$ cat src/rtl/sd_init_pkg.sv
// Shared types and constants for the SD SPI-mode power-up sequencer.
// Holds FSM/step enums, command indices, CRC7 values and error codes.
package sd_init_pkg;

  typedef enum logic [2:0] {
    IDLE,
    ISSUE,
    WAIT,
    CHECK,
    DONE,
    ERROR
  } state_t;

  typedef enum logic [2:0] {
    S_CMD0,
    S_CMD8,
    S_CMD55,
    S_ACMD41,
    S_CMD58
  } step_t;

  localparam logic [5:0] CMD0_IDX   = 6'd0;
  localparam logic [5:0] CMD8_IDX   = 6'd8;
  localparam logic [5:0] CMD55_IDX  = 6'd55;
  localparam logic [5:0] ACMD41_IDX = 6'd41;
  localparam logic [5:0] CMD58_IDX  = 6'd58;

  localparam logic [6:0] CRC_CMD0      = 7'h4A;
  localparam logic [6:0] CRC_CMD8      = 7'h43;
  localparam logic [6:0] CRC_CMD55     = 7'h32;
  localparam logic [6:0] CRC_ACMD41_HC = 7'h3B;
  localparam logic [6:0] CRC_ACMD41_SC = 7'h72;
  localparam logic [6:0] CRC_CMD58     = 7'h7E;

  localparam logic [31:0] ARG_CMD8  = 32'h0000_01AA;
  localparam logic [31:0] ARG_HCS   = 32'h4000_0000;

  localparam logic [7:0] R1_READY   = 8'h00;
  localparam logic [7:0] R1_IDLE    = 8'h01;
  localparam logic [7:0] R1_ILLEGAL = 8'h05;

  localparam int RESP_BYTES = 5;

  localparam logic [2:0] ERR_NONE    = 3'd0;
  localparam logic [2:0] ERR_CMD0    = 3'd1;
  localparam logic [2:0] ERR_CMD8    = 3'd2;
  localparam logic [2:0] ERR_CMD55   = 3'd3;
  localparam logic [2:0] ERR_ACMD41  = 3'd4;
  localparam logic [2:0] ERR_TIMEOUT = 3'd5;
  localparam logic [2:0] ERR_CMD58   = 3'd6;
  localparam logic [2:0] ERR_WDOG    = 3'd7;

  typedef struct packed {
    logic [5:0]  cmd;
    logic [31:0] arg;
    logic [6:0]  crc;
    logic        long_resp;
  } cmd_fields_t;

  function automatic cmd_fields_t step_fields(
    input step_t s,
    input logic  hcs
  );
    cmd_fields_t f;
    f = '0;
    unique case (s)
      S_CMD0: begin
        f.cmd = CMD0_IDX;
        f.crc = CRC_CMD0;
      end
      S_CMD8: begin
        f.cmd = CMD8_IDX;
        f.arg = ARG_CMD8;
        f.crc = CRC_CMD8;
        f.long_resp = 1'b1;
      end
      S_CMD55: begin
        f.cmd = CMD55_IDX;
        f.crc = CRC_CMD55;
      end
      S_ACMD41: begin
        f.cmd = ACMD41_IDX;
        f.arg = hcs ? ARG_HCS : 32'h0;
        f.crc = hcs ? CRC_ACMD41_HC
                    : CRC_ACMD41_SC;
      end
      S_CMD58: begin
        f.cmd = CMD58_IDX;
        f.crc = CRC_CMD58;
        f.long_resp = 1'b1;
      end
      default: f = '0;
    endcase
    return f;
  endfunction

endpackage

$ cat src/rtl/sd_resp_capture.sv
// Five-byte response snoop buffer: cleared to FF, captures in-range writes.
// Ports: clk, rst, clr, en, wr, addr, data -> bytes[4:0] (byte 0 is R1).
module sd_resp_capture
  import sd_init_pkg::*;
#(
  parameter int AW = 4
) (
  input  logic           clk,
  input  logic           rst,
  input  logic           clr,
  input  logic           en,
  input  logic           wr,
  input  logic [AW-1:0]  addr,
  input  logic [7:0]     data,
  output logic [4:0][7:0] bytes
);

  logic [4:0][7:0] bytes_q;
  logic [4:0][7:0] bytes_d;

  always_comb begin
    bytes_d = bytes_q;
    if (clr) begin
      bytes_d = {RESP_BYTES{8'hFF}};
    end else if (en && wr &&
                 addr < AW'(RESP_BYTES)) begin
      bytes_d[addr[2:0]] = data;
    end
  end

  always_ff @(posedge clk) begin
    if (rst) begin
      bytes_q <= {RESP_BYTES{8'hFF}};
    end else begin
      bytes_q <= bytes_d;
    end
  end

  assign bytes = bytes_q;

endmodule

$ cat src/rtl/sd_init_sequencer.sv
// SPI-mode SD power-up sequencer driving sd_controller (CMD0/8/55/41/58).
// Ports: init_* host handshake, sd_* command bus, resp_* snoop of R1/R3/R7.
// Optional SD_INIT_WATCHDOG_EN adds a per-command sd_done timeout (code 7).
module sd_init_sequencer
  import sd_init_pkg::*;
#(
  parameter int MEMORY_SIZE_IN_BYTES = 10,
  parameter int ACMD41_MAX_TRIES = 1000,
  parameter int WATCHDOG_CYCLES = 100000,
  localparam int AW = $clog2(MEMORY_SIZE_IN_BYTES)
) (
  input  logic          clk,
  input  logic          rst,
  input  logic          init_start,
  output logic          init_busy,
  output logic          init_done,
  output logic          init_error,
  output logic [2:0]    err_code,
  output logic          sdhc,
  output logic [5:0]    sd_cmd,
  output logic [31:0]   sd_arg,
  output logic [6:0]    sd_crc,
  output logic [AW-1:0] sd_nresponse,
  output logic          sd_start,
  input  logic          sd_done,
  input  logic          resp_wr,
  input  logic [AW-1:0] resp_addr,
  input  logic [7:0]    resp_data
);

  state_t state_q, state_d;
  step_t  step_q, step_d;

  logic [15:0]   tries_q, tries_d;
  logic          hcs_q, hcs_d;
  logic          sdhc_q, sdhc_d;
  logic [2:0]    err_q, err_d;
  logic [5:0]    cmd_q, cmd_d;
  logic [31:0]   arg_q, arg_d;
  logic [6:0]    crc_q, crc_d;
  logic [AW-1:0] nresp_q, nresp_d;

  logic [4:0][7:0] rbuf;
  cmd_fields_t     f;

`ifdef SD_INIT_WATCHDOG_EN
  localparam int WDW = $clog2(WATCHDOG_CYCLES + 1);
  logic [WDW-1:0] wd_q, wd_d;
`endif

  sd_resp_capture #(
    .AW(AW)
  ) u_cap (
    .clk  (clk),
    .rst  (rst),
    .clr  (state_q == ISSUE),
    .en   (state_q == WAIT),
    .wr   (resp_wr),
    .addr (resp_addr),
    .data (resp_data),
    .bytes(rbuf)
  );

  always_comb begin
    state_d = state_q;
    step_d  = step_q;
    tries_d = tries_q;
    hcs_d   = hcs_q;
    sdhc_d  = sdhc_q;
    err_d   = err_q;
    cmd_d   = cmd_q;
    arg_d   = arg_q;
    crc_d   = crc_q;
    nresp_d = nresp_q;
`ifdef SD_INIT_WATCHDOG_EN
    wd_d    = wd_q;
`endif

    unique case (state_q)
      IDLE, DONE, ERROR: begin
        if (init_start) begin
          sdhc_d  = 1'b0;
          hcs_d   = 1'b0;
          err_d   = ERR_NONE;
          tries_d = '0;
          step_d  = S_CMD0;
          state_d = ISSUE;
        end
      end
      ISSUE: begin
        state_d = WAIT;
`ifdef SD_INIT_WATCHDOG_EN
        wd_d = '0;
`endif
      end
      WAIT: begin
        if (sd_done) begin
          state_d = CHECK;
        end
`ifdef SD_INIT_WATCHDOG_EN
        else if (wd_q ==
                 WDW'(WATCHDOG_CYCLES - 1)) begin
          err_d   = ERR_WDOG;
          state_d = ERROR;
        end else begin
          wd_d = wd_q + 1'b1;
        end
`endif
      end
      CHECK: begin
        state_d = ISSUE;
        unique case (step_q)
          S_CMD0: begin
            if (rbuf[0] == R1_IDLE) begin
              step_d = S_CMD8;
            end else begin
              err_d   = ERR_CMD0;
              state_d = ERROR;
            end
          end
          S_CMD8: begin
            // R7 echo of voltage/check pattern marks a v2 card
            if (rbuf[0] == R1_IDLE &&
                rbuf[3][3:0] == 4'h1 &&
                rbuf[4] == 8'hAA) begin
              hcs_d  = 1'b1;
              step_d = S_CMD55;
            end else if (rbuf[0] ==
                         R1_ILLEGAL) begin
              hcs_d  = 1'b0;
              step_d = S_CMD55;
            end else begin
              err_d   = ERR_CMD8;
              state_d = ERROR;
            end
          end
          S_CMD55: begin
            if (rbuf[0] == R1_READY ||
                rbuf[0] == R1_IDLE) begin
              step_d = S_ACMD41;
            end else begin
              err_d   = ERR_CMD55;
              state_d = ERROR;
            end
          end
          S_ACMD41: begin
            unique case (1'b1)
              rbuf[0] == R1_READY: begin
                if (hcs_q) begin
                  step_d = S_CMD58;
                end else begin
                  sdhc_d  = 1'b0;
                  state_d = DONE;
                end
              end
              rbuf[0] == R1_IDLE: begin
                tries_d = tries_q + 16'd1;
                if (tries_d ==
                    16'(ACMD41_MAX_TRIES)) begin
                  err_d   = ERR_TIMEOUT;
                  state_d = ERROR;
                end else begin
                  step_d = S_CMD55;
                end
              end
              default: begin
                err_d   = ERR_ACMD41;
                state_d = ERROR;
              end
            endcase
          end
          S_CMD58: begin
            if (rbuf[0] == R1_READY) begin
              sdhc_d  = rbuf[1][6];
              state_d = DONE;
            end else begin
              err_d   = ERR_CMD58;
              state_d = ERROR;
            end
          end
          default: begin
            state_d = IDLE;
          end
        endcase
      end
      default: begin
        state_d = IDLE;
      end
    endcase

    // Fields load on entry so they are valid with the sd_start pulse
    f = step_fields(step_d, hcs_d);
    if (state_d == ISSUE) begin
      cmd_d   = f.cmd;
      arg_d   = f.arg;
      crc_d   = f.crc;
      nresp_d = f.long_resp ? AW'(5) : AW'(1);
    end
  end

  always_ff @(posedge clk) begin
    if (rst) begin
      state_q <= IDLE;
      step_q  <= S_CMD0;
      tries_q <= '0;
      hcs_q   <= 1'b0;
      sdhc_q  <= 1'b0;
      err_q   <= ERR_NONE;
      cmd_q   <= '0;
      arg_q   <= '0;
      crc_q   <= '0;
      nresp_q <= '0;
`ifdef SD_INIT_WATCHDOG_EN
      wd_q    <= '0;
`endif
    end else begin
      state_q <= state_d;
      step_q  <= step_d;
      tries_q <= tries_d;
      hcs_q   <= hcs_d;
      sdhc_q  <= sdhc_d;
      err_q   <= err_d;
      cmd_q   <= cmd_d;
      arg_q   <= arg_d;
      crc_q   <= crc_d;
      nresp_q <= nresp_d;
`ifdef SD_INIT_WATCHDOG_EN
      wd_q    <= wd_d;
`endif
    end
  end

  assign init_busy = (state_q == ISSUE) ||
                     (state_q == WAIT)  ||
                     (state_q == CHECK);
  assign init_done    = (state_q == DONE);
  assign init_error   = (state_q == ERROR);
  assign err_code     = err_q;
  assign sdhc         = sdhc_q;
  assign sd_cmd       = cmd_q;
  assign sd_arg       = arg_q;
  assign sd_crc       = crc_q;
  assign sd_nresponse = nresp_q;
  assign sd_start     = (state_q == ISSUE);

endmodule
$ cat config.mk
export PLATFORM = asap7
export DESIGN_NAME = sd_init_sequencer
export DESIGN_NICKNAME = d
export VERILOG_FILES = /design/src/rtl/sd_init_pkg.sv /design/src/rtl/sd_resp_capture.sv /design/src/rtl/sd_init_sequencer.sv
export SDC_FILE = /design/constraint.sdc
export NUM_CORES = 1
export LEC_CHECK = 0
export BUFFER_PORTS_ARGS = -buffer_cell BUFx2_ASAP7_75t_R
export CORE_MARGIN = 1.2
export CORE_UTILIZATION = 59
export CORNER = WC
export DETAILED_ROUTE_END_ITERATION = 6
export PLACE_DENSITY_LB_ADDON = 0.2
export SKIP_LAST_GASP = 1
export SYNTH_ARGS = -nofsm -noshare
export SYNTH_HDL_FRONTEND = slang
export SYNTH_HIERARCHICAL = 1
export SYNTH_MINIMUM_KEEP_SIZE = 0
export SYNTH_SLANG_ARGS = --single-unit
$ cat constraint.sdc
# times in ps, capacitances in fF
create_clock -name clk -period 655 [get_ports clk]
set_input_delay 131 -clock clk [delete_from_list [all_inputs] [get_ports clk]]
set_output_delay 131 -clock clk [all_outputs]
set_load 3 [all_outputs]
==> results.py, run 1 <==
metrics = {
    "power": {
        "power.leakage_nw": 738,
        "p_sw_mw": 0.0498,
        "intPower_mw": 0.126,
        "p_per_area_nw_per_um2": 3020,
        "switching_share_pct": 28.2,
        "clock_power_share_pct": 32.4,
        "combPwrFrac_pct": 15.8,
        "seqPwrFrac_pct": 51.8,
        "irDropWorstVdd_mv": 0.919,
    },
    "detailed_routing": {
        "vias": 4029,
        "drt_first_pass_iters": 4,
        "drtIter0Drc": 128,
        "post_drt_wl_per_cell_um": 1.85,
        "drc": 0,
        "antenna_left": 0,
        "drt-total-wl_mm": 1.07,
        "viasPerCell": 6.99,
    },
    "sta": {
        "fin_skew_ps": 11.5,
        "tightest_slew_ps": 217,
        "max_slew_margin_pct": 32.2,
        "hold_violations": 0,
        "post-route-min-period_ps": 639,
        "slew_viol_final": 0,
        "setup_violations": 0,
        "rsz0062_at_grt": "false",
        "fin_tns_setup_ps": 0,
        "hold_ws_ps": 67.8,
        "finalCritPeriodShare_pct": 97.6,
        "timing.fmax_ghz": 1.56,
    },
    "finish": {
        "antenna_cells": 0,
        "final_nets": 519,
        "drive_gt1_share_pct": 32.4,
        "syn_to_final_growth_pct": 7.44,
    },
    "worst_setup_path": {
        "crit_path_max_fanout": 8,
        "cp-end-kind": "flop",
        "r2r_start": "tries_q[3]$_SDFFE_PP0P_",
        "cp-startpoint": "tries_q[3]$_SDFFE_PP0P_",
        "reg2reg_slack_ps": 16,
        "start_kind": "flop",
        "setup.worst_path.end": "sd_cmd[4]$_SDFFE_PP0P_",
        "crit_required_ps": 724,
        "cpPeakStageDelay_ps": 102,
        "arrival_ps": 709,
        "critPathSlowestCell": "OR5x2",
        "critPathKind": "flop to flop",
        "cp_cell_sequence": "OR5x2 -> OR4x1 -> XNOR2x2 -> AND5x1 -> AND4x2 -> NOR3x1 -> OA33x2 -> AOI21x1",
        "r2r_cells": 8,
        "r2r-end": "sd_cmd[4]$_SDFFE_PP0P_",
    },
    "cts": {
        "clk_path_buf_depth": 2,
        "clkLatencyLatePin_ps": 97,
        "clkTransAtPathRegs_ps": 53,
        "cts_root_buf": "BUFx2",
        "cts_setup_buffers": 0,
        "htree_num_levels": 3,
        "cts_buffers": 9,
        "cts_resized": 0,
        "hold_buffers": 0,
        "cts_tree": "built",
        "cts_sinks": 62,
    },
    "logic_synthesis": {
        "syn_area_um2": 54.5,
        "syn_avg_cell_area_um2": 0.116,
        "ys.warnings.count": 33,
        "synthCells": 469,
    },
    "floorplan": {
        "die_height_um": 12.0,
        "start_util_pct": 60.3,
        "die_w_um": 12.0,
        "std_cell_rows": 35,
        "io_pins": 74,
        "coreArea_um2": 90.3,
        "die_area_um2": 144,
    },
    "placed_design": {
        "gp_congestion": 0.583,
        "hpwl_um": 796,
        "numPortBuffers": 45,
    },
    "global_routing": {
        "grt_pass1_vias": 3758,
        "overflow": 0,
        "grt_pass1_wl_mm": 1.72,
        "grt_max_degree": 21,
        "grt_usage_pct": 8.83,
    },
    "run_status": {
        "status": "finished clean",
    },
    "min_path": {
        "hp-class": "primary input to flop",
        "min-delay-start": "resp_addr[1]",
    },
    "flow_run": {
        "maxCapViolCount": 0,
    },
}
-- critical path: cells and delay by family (launching register included) --
family	cells	cell delay, ps
xor+xnor	1	51
compound gates	2	98
simple gates	5	369
flops	1	91
-- cell type report --
class | instances | area (µm²)
tap | 70 | 2.04
inverter | 65 | 2.84
clock inverter | 2 | 0.146
fill | 524 | 31.8
timing repair buffer | 56 | 4.08
sequential | 62 | 18.1
multi-input combinational | 280 | 28.8
tie | 28 | 1.22
clock buffer | 13 | 1.30
-- flip-flops by register name, indices dropped and copies added, names as in the netlist, 2 cells and up --
| register | cells |
|---|---|
| step_q | 3 |
| sd_nresponse | 2 |
| state_q | 3 |
| sd_crc | 6 |
| tries_q | 16 |
| sd_arg | 2 |
| err_code | 3 |
| u_cap/bytes | 21 |
| sd_cmd | 4 |
-- power groups by stage --
| stage | Combinational [mW] | Sequential (mW) | Clock (mW) |
|---|---|---|---|
| finish | 0.0279 | 0.0914 | 0.0573 |
| CTS | 0.0278 | 0.0914 | 0.0574 |
| detailed placement | 0.0277 | 0.0952 | 0 |
| floorplan | 0.0265 | 0.0950 | 0 |
| global placement | 0.0275 | 0.0952 | 0 |
| global route | 0.0292 | 0.0915 | 0.0604 |
-- layout by cell type, fill, tap and decap left out, types with 4 or more instances in the layout --
cell	instances
AND4x1	7
AOI21x1	13
OA21x2	43
NOR2x1	23
OR4x1	9
OR2x2	7
TIELOx1	28
BUFx2	65
AND2x2	7
AND5x1	5
OA211x2	10
AND3x1	23
DFFHQNx1	62
AO32x1	4
OR3x1	55
INVx1	65
NAND2x1	19
AO21x1	15
-- layer usage --
layer | wire length [µm] | GRT usage, % | vias to the layer above | share of wire, %
M7 | 0 | 0 | - | 0
M6 | 0 | 0 | 0 | 0
M5 | 33 | 2.68 | 0 | 3.1
M4 | 122 | 2.89 | 48 | 11
M3 | 482 | 16.7 | 285 | 45
M2 | 426 | 20.9 | 2092 | 40
M1 | - | - | 1604 | -
-- worst min path at each step --
stage | endpoint | cells past startpoint
floorplan | sd_crc[1]$_SDFFE_PP0P_ | 1
global placement | sd_nresponse[0]$_SDFFE_PP0P_ | 1
detailed placement | sd_crc[1]$_SDFFE_PP0P_ | 1
CTS | u_cap/bytes[14]$_SDFFE_PP1P_ | 3
global route | u_cap/bytes[14]$_SDFFE_PP1P_ | 3
finish | u_cap/bytes[14]$_SDFFE_PP1P_ | 3
-- through the flow --
stage          worst slack, ps  cell area (µm²)  power [mW]  util (%)  cells
6_report                  15.9             58.5       0.177      64.8    576
5_1_grt                   1.73             58.5       0.181      64.8    576
4_1_cts                   20.6             58.5       0.177      64.8    576
3_5_place_dp              36.2             57.1       0.123      63.2    561
3_3_place_gp              44.8             57.1       0.123      63.2    561
2_1_floorplan             23.0             55.6       0.122         -    496
(Power assumes the default switching activity.)
==> run 2, diff against run 1 <==
Settings changed: GPL_TIMING_DRIVEN from default to 0.
==> run 2 against run 1 <==
Effect of this change:
- design area increased by 9.5%
- sequential share of layout area is 2.7 points lower
- combinational power increased by 20%
- via count increased by 7.4%
- routed wire length up 1.4%
- sequential power barely moved
- global-route usage grew 0.11 points
- largest power group unchanged
- worst setup slack lost 5.5 ps
==> results.py, run 2 (synthesis gave the netlist of run 1 again) <==
metrics = {
    "run_status": {
        "status": "finished clean",
    },
    "worst_setup_path": {
        "critPathKind": "flop to flop",
        "critPathSlowestCell": "OR5x2",
        "cp_cell_sequence": "BUFx6f -> OR5x2 -> OR4x1 -> XNOR2x2 -> AND5x1 -> AND4x2 -> OR3x2 -> AND5x1 -> OA31x2",
        "crit_required_ps": 731,
        "crit_family": "simple AND/OR/NAND/NOR gates",
        "arrival_ps": 721,
        "cpPeakStageDelay_ps": 94,
        "cp-end-kind": "flop",
        "crit_path_max_fanout": 5,
        "cpMostUsedCell": "AND5x1",
        "critPathBufInv": 1,
        "start_kind": "flop",
    },
    "detailed_routing": {
        "drtIter0Drc": 96,
        "post_drt_wl_per_cell_um": 1.70,
        "viasPerCell": 6.79,
        "drc": 0,
        "vias": 4327,
        "antenna_left": 0,
        "drt-total-wl_mm": 1.08,
        "drt_first_pass_iters": 4,
    },
    "cts": {
        "clkLatencyLatePin_ps": 96,
        "cts_tree": "built",
        "cts_sinks": 62,
        "clkTransAtPathRegs_ps": 53,
        "hold_buffers": 0,
        "htree_num_levels": 3,
        "cts_root_buf": "BUFx2",
        "cts_buffers": 9,
        "clk_path_buf_depth": 2,
    },
    "finish": {
        "fin_util_pct": 70.9,
        "largest_register_ffs": 21,
        "fin_area_um2": 64.0,
        "drive_gt1_share_pct": 39.9,
        "syn_to_final_growth_pct": 17.6,
        "final_common_cell": "BUFx2",
        "final_nets": 579,
        "n_fill_cell": 512,
        "multiInputGateArea_um2": 28.9,
        "regArea_um2": 18.1,
        "antenna_cells": 0,
        "layout_common_cells": "BUFx2, INVx1, DFFHQNx1",
    },
    "sta": {
        "slew_viol_final": 0,
        "setup_violations": 0,
        "max_slew_margin_pct": 59.5,
        "hold_violations": 0,
        "post-route-min-period_ps": 645,
        "fin_skew_ps": 8.99,
        "rsz0062_at_grt": "false",
        "timing.fmax_ghz": 1.55,
        "tightest_slew_ps": 130,
        "finalCritPeriodShare_pct": 98.4,
    },
    "floorplan": {
        "start_util_pct": 60.3,
        "io_pins": 74,
        "die_w_um": 12.0,
        "std_cell_rows": 35,
        "die_area_um2": 144,
        "die_height_um": 12.0,
        "coreArea_um2": 90.3,
    },
    "power": {
        "clock_power_share_pct": 39.3,
        "p_per_area_nw_per_um2": 3210,
        "switching_share_pct": 25.6,
        "seqPwrFrac_pct": 44.4,
        "p_sw_mw": 0.0527,
        "power.leakage_nw": 886,
        "finalPower_mw": 0.206,
        "irDropWorstVdd_mv": 1.27,
        "intPower_mw": 0.152,
        "combPwrFrac_pct": 16.3,
    },
    "flow_run": {
        "maxCapViolCount": 0,
    },
    "placed_design": {
        "numPortBuffers": 45,
        "gp_congestion": 0.561,
        "hpwl_um": 825,
        "place_area_um2": 61.0,
    },
    "global_routing": {
        "grt_max_degree": 12,
        "grtUsagem2_pct": 20.1,
        "grt_pass1_vias": 3950,
        "gr-usage-m4_pct": 3.73,
        "grt_most_used_layer": "M2",
        "grt_use_m3_pct": 17.5,
        "grt_usage_pct": 8.94,
        "grt_pass1_wl_mm": 1.75,
        "overflow": 0,
    },
    "min_path": {
        "hp-class": "flop to flop",
    },
}
==> run 2: cell count changes in the layout (fill, tap and decap cells not counted), sizes merged <==
cell  before  now
BUF       69  130
==> run 2: cell type report <==
type	count	area share [%]
Timing Repair Buffer	55	6.31
Sequential cell	62	28.2
Tap cell	70	3.19
Tie cell	28	1.91
Clock buffer	14	3.21
Clock inverter	2	0.228
Inverter	65	4.44
Multi-Input combinational cell	280	45.2
Buffer	61	7.33
==> run 2: final timing paths <==
path	cells past startpoint	from	slack, ps	to
worst max-delay path	9	tries_q[0]$_SDFFE_PP0P_	10	sd_crc[3]$_SDFFE_PP0P_
worst min-delay path	1	sd_crc[1]$_SDFFE_PP0P_	77	sd_crc[1]$_SDFFE_PP0P_
worst max register to register	9	tries_q[0]$_SDFFE_PP0P_	10	sd_crc[3]$_SDFFE_PP0P_
worst min register to register	1	sd_crc[1]$_SDFFE_PP0P_	77	sd_crc[1]$_SDFFE_PP0P_
==> run 2: metal layers <==
metal | part of all wire (%) | wire length, µm | vias to the layer above
M1 | - | - | 1724
M2 | 39 | 424 | 2282
M3 | 46 | 502 | 271
M4 | 11 | 118 | 50
M5 | 3.2 | 35 | 0
M6 | 0 | 0 | 0
M7 | 0 | 0 | -
==> run 2: power groups by stage <==
stage,clock network (mW),registers (mW),logic [mW]
2_1_floorplan,0,0.0950,0.0265
3_3_place_gp,0,0.0951,0.0327
3_5_place_dp,0,0.0951,0.0329
4_1_cts,0.0810,0.0912,0.0330
5_1_grt,0.0842,0.0913,0.0352
6_report,0.0808,0.0912,0.0336
==> run 2: through the flow <==
stage | setup WS, ps | hold WS (ps) | instances | setup TNS (ps)
6_report | 10.3 | 77.3 | 637 | 0
3_3_place_gp | -9.29 | 78.3 | 611 | -9.29
3_5_place_dp | -11.1 | 79.0 | 611 | -11.1
2_1_floorplan | 23.0 | 76.4 | 496 | 0
5_1_grt | 0.211 | 76.5 | 637 | 0
4_1_cts | 0.959 | 78.4 | 631 | 0
==> run 2: timing repair <==
item / in CTS / in global routing
setup buffers: 4 / 6
endpoints found under the setup margin: 3 / 8
pin swaps: 1 / 5
gates resized for setup: 1 / 0
==> run 3, diff against run 2 <==
Settings changed: CELL_PAD_IN_SITES_DETAIL_PLACEMENT from default to 1, CELL_PAD_IN_SITES_GLOBAL_PLACEMENT from default to 1, CORE_ASPECT_RATIO from default to 0.7, CORE_UTILIZATION 59 to 45.
==> run 3 against run 2 <==
Effect of this change:
- non-clock buffer count is 2 lower
- combinational power hardly changed
- die area grew 25%
- global-route usage decreased by 0.55 points
- utilization decreased by 16 points
- design area is 0.64% lower
- flip-flop and latch count is the same
- sequential share of layout area up 0.18 points
- worst setup slack improved by 4.1 ps
- largest power group unchanged
==> results.py, run 3 (synthesis gave the netlist of run 1 again) <==
metrics = {
    "sta": {
        "fin_ws_ps": 14.5,
        "timing.fmax_ghz": 1.56,
        "tightest_slew_ps": 137,
        "setup_violations": 0,
        "finalCritPeriodShare_pct": 97.8,
        "fin_tns_setup_ps": 0,
        "fin_skew_ps": 5.69,
        "hold_violations": 0,
        "post-route-min-period_ps": 641,
        "max_slew_margin_pct": 57.1,
        "slew_viol_final": 0,
        "rsz0062_at_grt": "false",
    },
    "cts": {
        "htree_num_levels": 3,
        "clk_path_buf_depth": 2,
        "hold_buffers": 0,
        "cts_sinks": 62,
        "cts_tree": "built",
        "clkTransAtPathRegs_ps": 32,
        "cts_root_buf": "BUFx4",
        "cts_buffers": 9,
        "clkLatencyLatePin_ps": 91,
    },
    "detailed_routing": {
        "drt-total-wl_mm": 1.24,
        "drt_first_pass_iters": 3,
        "drtIter0Drc": 76,
        "vias": 4303,
        "viasPerCell": 6.82,
        "drc": 0,
        "post_drt_wl_per_cell_um": 1.96,
        "antenna_left": 0,
    },
    "floorplan": {
        "io_pins": 74,
        "std_cell_rows": 33,
        "die_area_um2": 180,
        "start_util_pct": 46.8,
        "die_height_um": 11.6,
        "coreArea_um2": 116,
        "die_w_um": 15.5,
    },
    "worst_setup_path": {
        "cp-startpoint": "tries_q[0]$_SDFFE_PP0P_",
        "critPathSlowestCell": "OR5x2",
        "cp_cell_sequence": "BUFx6f -> OR5x2 -> OR4x1 -> XNOR2x2 -> AND5x2 -> AND4x2 -> NOR3x2 -> BUFx2 -> OR3x1 -> AOI21x1",
        "crit_path_max_fanout": 7,
        "cp-end-kind": "flop",
        "r2r_start": "tries_q[0]$_SDFFE_PP0P_",
        "r2r_cells": 10,
        "start_kind": "flop",
        "r2r-end": "sd_cmd[0]$_SDFFE_PP0P_",
        "critPathBufInv": 2,
        "cpPeakStageDelay_ps": 88,
        "crit_required_ps": 724,
        "arrival_ps": 709,
        "crit_family": "simple AND/OR/NAND/NOR gates",
        "reg2reg_slack_ps": 14,
        "critPathKind": "flop to flop",
    },
    "placed_design": {
        "place_area_um2": 60.8,
        "hpwl_um": 958,
        "gp_congestion": 0.550,
        "numPortBuffers": 45,
        "pre_cts_ws_ps": -17.7,
    },
    "global_routing": {
        "grt_pass1_wl_mm": 1.98,
        "overflow": 0,
        "grt_max_degree": 11,
        "grt_pass1_vias": 4071,
        "grt_usage_pct": 8.39,
    },
    "min_path": {
        "min-delay-start": "sd_nresponse[0]$_SDFFE_PP0P_",
        "min_to": "sd_nresponse[0]$_SDFFE_PP0P_",
        "hold_depth": 1,
        "hp-class": "flop to flop",
    },
    "power": {
        "irDropWorstVdd_mv": 0.843,
        "power.leakage_nw": 876,
        "p_per_area_nw_per_um2": 3100,
        "finalPower_mw": 0.198,
    },
    "finish": {
        "final_common_cell": "BUFx2",
        "final_nets": 577,
        "syn_to_final_growth_pct": 16.9,
        "fin_area_um2": 63.6,
        "fin_util_pct": 54.7,
        "antenna_cells": 0,
        "layout_common_cells": "BUFx2, INVx1, DFFHQNx1",
        "largest_register_ffs": 21,
        "drive_gt1_share_pct": 39.8,
    },
    "run_status": {
        "status": "finished clean",
    },
    "flow_run": {
        "maxCapViolCount": 0,
    },
}
[run 3: layout make-up]
class | count | area (µm²)
Fill cell | 903 | 52.8
Inverter | 65 | 2.84
Tap cell | 66 | 1.92
Sequential cell | 62 | 18.1
Buffer | 61 | 4.69
Timing Repair Buffer | 53 | 3.86
Tie cell | 28 | 1.22
Multi-Input combinational cell | 280 | 29.1
Clock buffer | 15 | 1.84
Clock inverter | 1 | 0.0729
[run 3: worst max path at each step]
stage | endpoint | slack (ps) | depth (start not counted)
after floorplan | sd_crc[6]$_SDFFE_PP0P_ | 23 | 10
after global placement | sd_crc[6]$_SDFFE_PP0P_ | -14 | 10
after detailed placement | sd_crc[6]$_SDFFE_PP0P_ | -18 | 10
after CTS | sd_cmd[0]$_SDFFE_PP0P_ | 1 | 10
after global routing | sd_crc[6]$_SDFFE_PP0P_ | 2 | 10
final | sd_cmd[0]$_SDFFE_PP0P_ | 14 | 10
[run 3: repair_timing]
item	CTS	global route
gates resized for setup	1	1
setup endpoints to repair	3	9
setup buffers	5	3
pin swaps	1	3
endpoints found under the hold margin	0	0
[run 3: power breakdown]
| group | leakage (nW) | internal (mW) | switching (mW) | total [mW] |
|---|---|---|---|---|
| Clock | 33.4 | 0.0402 | 0.0319 | 0.0721 |
| Combinational | 667 | 0.0140 | 0.0190 | 0.0336 |
| Sequential | 176 | 0.0905 | 0.00114 | 0.0918 |
[run 3: layer usage]
layer | vias up | wire length (µm) | share of wire, % | track usage, %
M7 | - | 0 | 0 | 0
M4 | 47 | 111 | 9.0 | 3.10
M3 | 215 | 533 | 43 | 14.8
M5 | 0 | 45 | 3.6 | 2.74
M1 | 1720 | - | - | -
M6 | 0 | 0 | 0 | 0
M2 | 2321 | 548 | 44 | 20.5
[run 3: through the flow]
| stage | hold WS (ps) | instances |
|---|---|---|
| 2_1_floorplan | 76.4 | 496 |
| 3_3_place_gp | 78.6 | 607 |
| 3_5_place_dp | 79.8 | 607 |
| 4_1_cts | 80.1 | 628 |
| 5_1_grt | 84.5 | 631 |
| 6_report | 79.3 | 631 |
[run 3: worst register-to-register path, stage by stage (launching register included)]
cell	delay, ps
DFFHQNx1	83
BUFx6f	38
OR5x2	88
OR4x1	69
XNOR2x2	51
AND5x2	66
AND4x2	71
NOR3x2	42
BUFx2	45
OR3x1	49
AOI21x1	19
